$ cat src/rtl/zlib_pkg.sv
// Shared constants for the zlib bitstream controller: field widths, FSM
// state encoding and the byte bit-reversal helper.
package zlib_pkg;

  localparam int DATA_WD = 32;
  localparam int NUMB_WD = 5;

  localparam logic [2:0] S_IDLE = 3'd0;
  localparam logic [2:0] S_HDR  = 3'd1;
  localparam logic [2:0] S_DATA = 3'd2;
  localparam logic [2:0] S_BPAD = 3'd3;
  localparam logic [2:0] S_ADLR = 3'd4;
  localparam logic [2:0] S_WPAD = 3'd5;
  localparam logic [2:0] S_DONE = 3'd6;

  // The packer fills LSB first, so byte-oriented fields are bit-reversed to land verbatim.
  function automatic logic [7:0] rev8(input logic [7:0] b);
    logic [7:0] r;
    for (int i = 0; i < 8; i++) begin
      r[i] = b[7-i];
    end
    return r;
  endfunction

endpackage

$ cat src/rtl/zlib_bs_ctrl.sv
// zlib stream sequencer: emits header, code fields, byte pad, Adler-32 trailer
// and final word pad as fields for an adjacent bit packer.
module zlib_bs_ctrl #(
  parameter int DATA_WD = zlib_pkg::DATA_WD,
  parameter int NUMB_WD = zlib_pkg::NUMB_WD
) (
  input  logic               clk,
  input  logic               rstn,
  input  logic               start_i,
  input  logic [15:0]        cmf_flg_i,
  input  logic               cod_val_i,
  output logic               cod_rdy_o,
  input  logic [DATA_WD-1:0] cod_dat_i,
  input  logic [NUMB_WD-1:0] cod_numb_i,
  input  logic               cod_last_i,
  input  logic               adler_val_i,
  input  logic [31:0]        adler_i,
  output logic               pk_val_o,
  output logic [DATA_WD-1:0] pk_dat_o,
  output logic [NUMB_WD-1:0] pk_numb_o,
  output logic               busy_o,
  output logic               done_o,
  output logic [2:0]         last_bytes_o
);
  import zlib_pkg::*;

  logic [2:0]         r_state;
  logic [15:0]        r_hdr;
  logic [4:0]         r_pos;
  logic               r_pk_val;
  logic [DATA_WD-1:0] r_pk_dat;
  logic [NUMB_WD-1:0] r_pk_numb;
  logic [2:0]         r_last_bytes;

  logic [2:0]         w_state_next;
  logic               w_emit;
  logic [DATA_WD-1:0] w_dat;
  logic [NUMB_WD-1:0] w_numb;
  logic [DATA_WD-1:0] w_mask;

  assign w_mask = {DATA_WD{1'b1}} >> (NUMB_WD'(DATA_WD - 1) - cod_numb_i);

  always_comb begin
    w_emit       = 1'b0;
    w_dat        = '0;
    w_numb       = '0;
    w_state_next = r_state;
    case (r_state)
      S_IDLE: if (start_i) w_state_next = S_HDR;
      S_HDR: begin
        w_emit       = 1'b1;
        w_dat        = DATA_WD'({rev8(r_hdr[15:8]), rev8(r_hdr[7:0])});
        w_numb       = NUMB_WD'(15);
        w_state_next = S_DATA;
      end
      S_DATA: if (cod_val_i) begin
        w_emit = 1'b1;
        w_dat  = cod_dat_i & w_mask;
        w_numb = cod_numb_i;
        if (cod_last_i) w_state_next = S_BPAD;
      end
      S_BPAD: begin
        if (r_pos[2:0] != 3'd0) begin
          w_emit = 1'b1;
          w_numb = NUMB_WD'(3'd7 - r_pos[2:0]);
        end
        w_state_next = S_ADLR;
      end
      S_ADLR: if (adler_val_i) begin
        w_emit       = 1'b1;
        w_dat        = DATA_WD'({rev8(adler_i[31:24]), rev8(adler_i[23:16]),
                                 rev8(adler_i[15:8]),  rev8(adler_i[7:0])});
        w_numb       = NUMB_WD'(31);
        w_state_next = S_WPAD;
      end
      S_WPAD: begin
        if (r_pos != 5'd0) begin
          w_emit = 1'b1;
          w_numb = NUMB_WD'(5'd31 - r_pos);
        end
        w_state_next = S_DONE;
      end
      S_DONE:  w_state_next = S_IDLE;
      default: w_state_next = S_IDLE;
    endcase
  end

  always_ff @(posedge clk or negedge rstn) begin
    if (!rstn) begin
      r_state      <= S_IDLE;
      r_hdr        <= '0;
      r_pos        <= '0;
      r_pk_val     <= 1'b0;
      r_pk_dat     <= '0;
      r_pk_numb    <= '0;
      r_last_bytes <= '0;
    end else begin
      r_state   <= w_state_next;
      r_pk_val  <= w_emit;
      r_pk_dat  <= w_dat;
      r_pk_numb <= w_numb;
      if (r_state == S_IDLE) begin
        r_pos <= '0;
        if (start_i) begin
          r_hdr        <= cmf_flg_i;
          r_last_bytes <= '0;
        end
      end else if (w_emit) begin
        r_pos <= r_pos + 5'(w_numb) + 5'd1;
      end
      // pos is byte aligned here, so its top bits count the bytes already in the word
      if (r_state == S_WPAD) begin
        r_last_bytes <= (r_pos == 5'd0) ? 3'd4 : {1'b0, r_pos[4:3]};
      end
    end
  end

  assign pk_val_o     = r_pk_val;
  assign pk_dat_o     = r_pk_dat;
  assign pk_numb_o    = r_pk_numb;
  assign last_bytes_o = r_last_bytes;
  assign cod_rdy_o    = (r_state == S_DATA);
  assign busy_o       = (r_state != S_IDLE);
  assign done_o       = (r_state == S_DONE);

endmodule

$ cat config.mk
export PLATFORM = asap7
export DESIGN_NAME = zlib_bs_ctrl
export DESIGN_NICKNAME = d
export VERILOG_FILES = /design/src/rtl/zlib_pkg.sv /design/src/rtl/zlib_bs_ctrl.sv
export SDC_FILE = /design/constraint.sdc
export NUM_CORES = 1
export LEC_CHECK = 0
export BUFFER_PORTS_ARGS = -buffer_cell BUFx2_ASAP7_75t_R
export CORE_MARGIN = 1
export CORE_UTILIZATION = 55
export CORNER = BC
export DETAILED_ROUTE_END_ITERATION = 6
export PLACE_DENSITY = 0.87
export SLEW_MARGIN = 15
export SYNTH_ARGS = -nofsm -noshare
export SYNTH_HDL_FRONTEND = slang
export SYNTH_SLANG_ARGS = --single-unit
$ cat constraint.sdc
# times in ps, capacitances in fF
create_clock -name clk -period 380 [get_ports clk]
set_clock_uncertainty 5 [all_clocks]
set_input_delay 76 -clock clk [delete_from_list [all_inputs] [get_ports clk]]
set_output_delay 76 -clock clk [all_outputs]
set_load 5 [all_outputs]
# == Word-level counts from Yosys, hierarchy flattened ==
# Cells that the tools add are included.
# totals
mem_bits_ro,0
ff_bits,65
output_inout_bits,44
n_memories,0
ramBits,0
in_bits,91
latch_bits,0
# op_classes
n_reduce_logical,11
eq_ne,10
n_mux,24
bitwise_logic,1
multipliers,0
add_sub_neg,5
order_cmp,0
shift,1
div,0
# ops
op,count
one-hot mux 32 bit (3 select lines),1
two-way mux 32 bit,2
bitwise AND 32 bit,1
">> shifter 32 x 5 -> 32 bit, first input constant",1
two-way mux 5 bit,6
one-hot mux 5 bit (5 select lines),1
two-way mux 3 bit,8
one-hot mux 3 bit (6 select lines),1
"subtractor 5 bit, first input constant",2
"== test 3 bit, second input constant",3
"== test 3 x 2 -> 1 bit, second input constant",2
"inequality test 2 bit, second input constant",3
nonzero test 2 bit,3
nonzero test 3 bit,2
"adder 5 x 1 -> 5 bit, second input constant",1
adder 5 bit,1
zero test 5 bit,1
one-hot mux 1 bit (5 select lines),1
nonzero test 5 bit,1
two-way mux 1 bit,4
AND reduction 2 bit,2
AND reduction 4 bit,1
"subtractor 3 x 3 -> 4 bit, first input constant",1
"== test 3 x 1 -> 1 bit, second input constant",1
other kinds (2),2

# == Depth between registers and ports, before layout ==
# Gate-level depths: netlist (run 1).
# depth
word_depth,7
depth_mapped,8
ltp_nobuf,7

# == Worst setup path before layout (run 1) ==
# OpenSTA, ideal clock, no wires.
# synth_path
path_type,in2reg
start,input cod_numb_i[0]
end,register r_pos[4]
path_slack_ps,125.7
path_buffers,1
arrival_ps,243.3
stages,8
path_cell_list,BUFx2 > INVx1 > OR4x1 > AND4x1 > OA211x2 > OR4x1 > AO221x1 > OA211x2
# synth_via
elab_chain_cells,6
# synth_rtl
item,line,rtl
from (decl),zlib_bs_ctrl.sv:14,"input logic [NUMB_WD-1:0] cod_numb_i,"
two-way mux 5 bit,zlib_bs_ctrl.sv:56,S_DATA: if (cod_val_i) begin
one-hot mux 5 bit (5 select lines),zlib_bs_ctrl.sv:48,case (r_state)
adder 5 bit,zlib_bs_ctrl.sv:109,r_pos <= r_pos + 5'(w_numb) + 5'd1;
adder 5 x 1 -> 5 bit,zlib_bs_ctrl.sv:109,
two-way mux 5 bit,zlib_bs_ctrl.sv:108,end else if (w_emit) begin
two-way mux 5 bit,zlib_bs_ctrl.sv:102,if (r_state == S_IDLE) begin
to (signal assigned),zlib_bs_ctrl.sv:109,
to (decl),zlib_bs_ctrl.sv:29,logic [4:0] r_pos;
# No other way between the ends. The select of a mux whose other input is x is not followed.
# A chain may end at the register's enable or synchronous reset.

# == Final worst setup path (run 1) ==
# layout_path
start,register r_state[1]
end,register r_pos[4]
# layout_via
elab_chain_cells,6
word_cells_on_any_way,13
classes_between,add/sub (2); eq/ne (5); mux (4); reduce/logical (2)
# layout_rtl
item,line,rtl
from (decl),zlib_bs_ctrl.sv:27,logic [2:0] r_state;
from (signal assigned),zlib_bs_ctrl.sv:98,r_state <= w_state_next;
== test 3 bit (tied with other cells),zlib_bs_ctrl.sv:48,
one-hot mux 5 bit (5 select lines),zlib_bs_ctrl.sv:48,
adder 5 bit,zlib_bs_ctrl.sv:109,
adder 5 x 1 -> 5 bit,zlib_bs_ctrl.sv:109,
two-way mux 5 bit,zlib_bs_ctrl.sv:108,
two-way mux 5 bit,zlib_bs_ctrl.sv:102,
# Parallel ways exist; a longest one is shown, timed or not. The select of a mux whose other input is x is not followed.

==> results of run 1 <==
==> cells in the final DEF, fill, tap and decap left out <==
cell type and n:
AO31x2 1, NAND2x1 4, AO221x1 13, AO32x1 13, TIEHIx1 65, OA211x2 4
AOI211x1 1, BUFx8 2, AO222x2 6, XNOR2x2 2, AND2x2 8, OR3x1 9
INVx4 1, DFFASRHQNx1 65, OR3x2 1, AND3x1 19, AO21x1 41, NOR2x1 21
AND4x1 7, OR4x1 6, NOR3x1 1, OAI21x1 7, BUFx2 143, OR2x2 7
INVx1 69, AND5x2 1, OA21x2 10, BUFx3 1, NAND3x1 2, AND5x1 1
BUFx12 2, XOR2x2 1, AND4x2 1
==> cell type report <==
cell class | count | area, um2 | area share
sequential | 65 | 24.64 | 0.3879
multi-input combinational | 187 | 19.62 | 0.3089
timing repair buffer | 135 | 9.856 | 0.1552
inverter | 69 | 3.018 | 0.04751
tie | 65 | 2.843 | 0.04476
tap | 68 | 1.983 | 0.03121
clock buffer | 13 | 1.473 | 0.02318
clock inverter | 1 | 0.08748 | 0.001377
==> cells by family (layout without fill, tap and decap cells) <==
group           after synthesis  count (layout)  synth area share
compound gates               96              96            0.2204
xor+xnor                      3               3          0.009857
buf+inv                      88             218           0.09229
flops                        65              65            0.5048
other cells                   1              65         0.0008961
simple gates                 88              88            0.1717
==> path summary, 6_finish.rpt <==
kind                                 startpoint               to  slack (ps)  cells past startpoint
worst max-delay path                 r_state[1]         r_pos[4]          55                      7
worst min-delay path                adler_i[17]     pk_dat_o[22]          34                      2
worst max register to register       r_state[1]         r_pos[4]          55                      7
worst min register to register  last_bytes_o[0]  last_bytes_o[0]          42                      2
max in group asynchronous                  rstn     pk_dat_o[29]         259                      1
min in group asynchronous                  rstn      pk_dat_o[9]          56                      1
==> metal layers <==
metal / wire (um) / track usage / up-vias
M1: - / - / 1490
M2: 381 / 0.2425 / 2098
M3: 556 / 0.2144 / 371
M4: 168 / 0.04448 / 87
M5: 77 / 0.05255 / 0
M6: 0 / 0 / 0
M7: 0 / 0 / -
==> stage by stage <==
stage | instance area, um2 | cells | worst slack, ps | util | hold slack [ps]
floorplan | 51.61 | 405 | 125.7 | - | 38.94
finish | 63.53 | 603 | 54.67 | 0.7407 | 33.71
CTS | 63.53 | 603 | 58.14 | 0.7407 | 33.71
global placement | 61.97 | 589 | 72.35 | 0.7225 | 41.50
global route | 63.53 | 603 | 48.37 | 0.7407 | 31.37
detailed placement | 61.97 | 589 | 61.82 | 0.7225 | 41.46
==> flip-flops by register name, summed over array words and instances, names as in the netlist <==
name	cells
last_bytes_o	3
pk_dat_o	32
pk_numb_o	5
r_hdr	16
r_state	3
r_pos	5
pk_val_o	1
==> critical path, delay by kind of cell, from the launching register on <==
family | cells | cell delay [ps]
AOI/OAI and AO/OA | 3 | 86
buffers and inverters | 1 | 39
DFF | 1 | 70
and+or+nand+nor | 3 | 119
==> where the power goes <==
group          switching, mW  total (mW)  leakage [nW]  internal, mW
registers             0.0693       0.413          6.96         0.344
logic                  0.330       0.602          21.3         0.272
clock network         0.0898       0.182          1.22        0.0919
==> out/results.ini, run 1 <==
[clock_tree]
post_cts_resized=0
clock-sinks=65
htreeDepth=3
clk_latency_ps=45
cts_tree=built
cts_setup_buffers=0
clock_path_buffers=2
cts_hold_buffers=0
numCtsBuffers=9
root_buffer=BUFx2
clk_pin_slew_worst_paths_ps=24

[die]
fp.dieArea_um2=130.4
initial_core_util=0.5692
num_rows=34
die_h_um=11.42
coreArea_um2=85.76
io_pins=135
chipWidth_um=11.42

[routing]
vias=4046
ant_nets=0
drc=0
via_per_inst=6.710
first_pass_iters=4
routed_wl_mm=1.184
routedWlPerCell_um=1.964
drtIter0Drc=126

[sta]
finalHoldViolCount=0
worstMarginPinSlew_ps=225.8
fin_crit_ps=325.3
slew_viol_final=0
rsz0062_at_grt=false
setup-violations-final=0
period_share=0.8561
tns_ps=0
relSlewSlack=0.2943
max_freq_mhz=3074

[power]
powerDensity_mw_per_mm2=18850
p_leak_nw=29.44
max-vdd-ir-drop_v=0.004998
design_power_total_mw=1.197

[placement]
dp_hpwl_um=904.2
portBuffers=134
gp_congestion=0.5377

[setup_path]
cp-start-kind=register
end_kind=register
critical_path.slowest_cell=DFFASRHQNx1
max_stage_delay_ps=70
cp_max_fo=24
worstSetupPathType=reg2reg
cp_cell_sequence=INVx1, AND4x2, AOI211x1, AND3x1, OR4x1, AO221x1, OA211x2
crit_arrival_ps=363
cp.required_ps=417

[final_layout]
area_growth_pct=30.14
n_antenna_cell=0
fill_cells=457
drive_gt1_frac=0.3570
nets=623

[synth]
ys_ff_latch=65
async_flop_share=1.000
synth_top_area_share=0.5048
syn_avg_cell_area_um2=0.1431
yosysSeqAreaShare=0.5048
synth_common_cells=INVx1 (69), DFFASRHQNx1 (65), AO21x1 (41)
synthTopCellsByArea=DFFASRHQNx1 (50%), AO21x1 (7.3%), INVx1 (6.2%), AO221x1 (3.9%), NOR2x1 (3.8%)
yosysTopAreaCell=DFFASRHQNx1
synthesis.area_um2=48.81
yosys_warnings=1
yosys_most_used_dff=DFFASRHQNx1
post-synth-top-count-cell=INVx1
synthCells=341
synth.distinct_cells=31

[hold_path]
hold_path_class=in2reg

[global_route]
grt_pass1_vias=3778
grt_max_degree=66
grt_util_all_layers=0.1120
overflow=0
grt_first_pass_wirelength_mm=1.866

[run_status]
status=complete, no violations

[flow_run]
cap_violations=0

Power figures use the tool's default switching activity.
==> run 2: changes to the inputs <==
Settings changed: MAX_ROUTING_LAYER set to M5.
==> run 2 against run 1 <==
  * Flip-flop and latch count stayed put
  * Maximum frequency shrank 0.53%
  * Worst setup slack lost 1.7 ps
==> out/results.ini, run 2 (synthesis gave the netlist of run 1 again) <==
[run_status]
status=complete, no violations

[final_layout]
instances_no_fill=603
n_antenna_cell=0
layout_commonest_cell=BUFx2
final_cell_mix=BUFx2 (143), INVx1 (69), DFFASRHQNx1 (65), TIEHIx1 (65), AO21x1 (41)
layout.area.seq_um2=24.64
fill_cells=463
drive_gt1_frac=0.3570
largest_reg_flops=32
nets=623
final_area_um2=63.53
utilization=0.7407
multi_input_area_um2=19.62
area_growth_pct=30.14

[setup_path]
max_stage_delay_ps=70
crit_start=r_state[1]
crit_cells=7
r2r-end=r_pos[4]
rrSetupSlack_ps=53
critical_path.slowest_cell=DFFASRHQNx1
cp_max_fo=24
cp-start-kind=register
cp.buffers_inverters=1
crit_arrival_ps=363
end_kind=register
timing.rr.start=r_state[1]
critPathTopFamily=simple AND/OR/NAND/NOR gates
worstSetupPathType=reg2reg
crit_end=r_pos[4]
cp_cell_sequence=INVx1, AND4x2, AOI211x1, AND3x1, OR4x1, AO221x1, OA211x2
cp.required_ps=416
reg2reg_depth=7

[placement]
portBuffers=134
dpl_cell_area_um2=61.97
dp_hpwl_um=903.7
place_ws_ps=63.40
placed_cells_incl_taps=589
gp_congestion=0.5830

[clock_tree]
clock-sinks=65
root_buffer=BUFx2
cts_setup_buffers=0
cts_tree=built
clock_path_buffers=2
post_cts_resized=0
htreeDepth=3
numCtsBuffers=9
clk_pin_slew_worst_paths_ps=23
clk_latency_ps=45
cts_hold_buffers=0

[power]
powerDensity_mw_per_mm2=18840
p_leak_nw=29.44
max-vdd-ir-drop_v=0.004863
design_power_total_mw=1.197

[routing]
first_pass_iters=4
via_per_inst=6.703
drc=0
vias=4042
routed_wl_mm=1.170
drtIter0Drc=124
wl_m4_um=159
m2Wirelength_um=376
ant_nets=0
m3_wirelength_um=564
routedWlPerCell_um=1.940

[global_route]
grt_util_all_layers=0.1432
grt_max_degree=66
grt_first_pass_wirelength_mm=1.873
overflow=0
grt_pass1_vias=3831

[sta]
postLayoutSetupSlackWorst_ps=52.95
holdWs_ps=35.22
relSlewSlack=0.3131
max_freq_mhz=3058
fin_crit_ps=327.1
worstMarginPinSlew_ps=219.8
rsz0062_at_grt=false
tns_ps=0
setup-violations-final=0
period_share=0.8607
finalHoldViolCount=0
slew_viol_final=0

[hold_path]
hold_path_class=in2reg
min-delay-start=adler_i[27]

[die]
chipWidth_um=11.42
num_rows=34
initial_core_util=0.5692
coreArea_um2=85.76
die_h_um=11.42
fp.dieArea_um2=130.4
io_pins=135

[flow_run]
cap_violations=0

==> run 2: cell counts in the layout (fill, tap and decap cells not counted) <==
No cell type changed its count.
==> run 2: power by group <==
group,internal (mW),switching [mW],total [mW]
Clock,0.0919,0.0887,0.181
Sequential,0.344,0.0693,0.413
Combinational,0.272,0.330,0.603
Total,0.708,0.489,1.20
==> run 2: worst min-delay path by stage <==
stage | depth (start not counted) | slack (ps) | endpoint
floorplan | 1 | 39 | last_bytes_o[0]
global placement | 2 | 41 | last_bytes_o[0]
detailed placement | 2 | 42 | last_bytes_o[0]
CTS | 2 | 34 | pk_dat_o[27]
global route | 2 | 32 | r_hdr[3]
finish | 2 | 35 | pk_dat_o[28]
==> run 2: metal layers <==
layer,GRT usage,share of wire
M2,0.2500,0.32
M3,0.2151,0.48
M4,0.03396,0.14
M7,-,0
M6,-,0
M5,0.04229,0.058
==> run 2: area by class of cell <==
type | instances | share of cell area
clock inverters | 1 | 0.001377
tie cells | 65 | 0.04476
flip-flops and latches | 65 | 0.3879
repair buffers | 135 | 0.1552
well taps | 68 | 0.03121
clock buffers | 13 | 0.02318
multi-input cells | 187 | 0.3089
inverters | 69 | 0.04751
==> run 2: worst register-to-register path, delay by kind of cell (launching register included) <==
family	cells	stage delay, ps
and+or+nand+nor	3	118
AOI/OAI and AO/OA	3	91
DFF	1	70
buffers and inverters	1	39
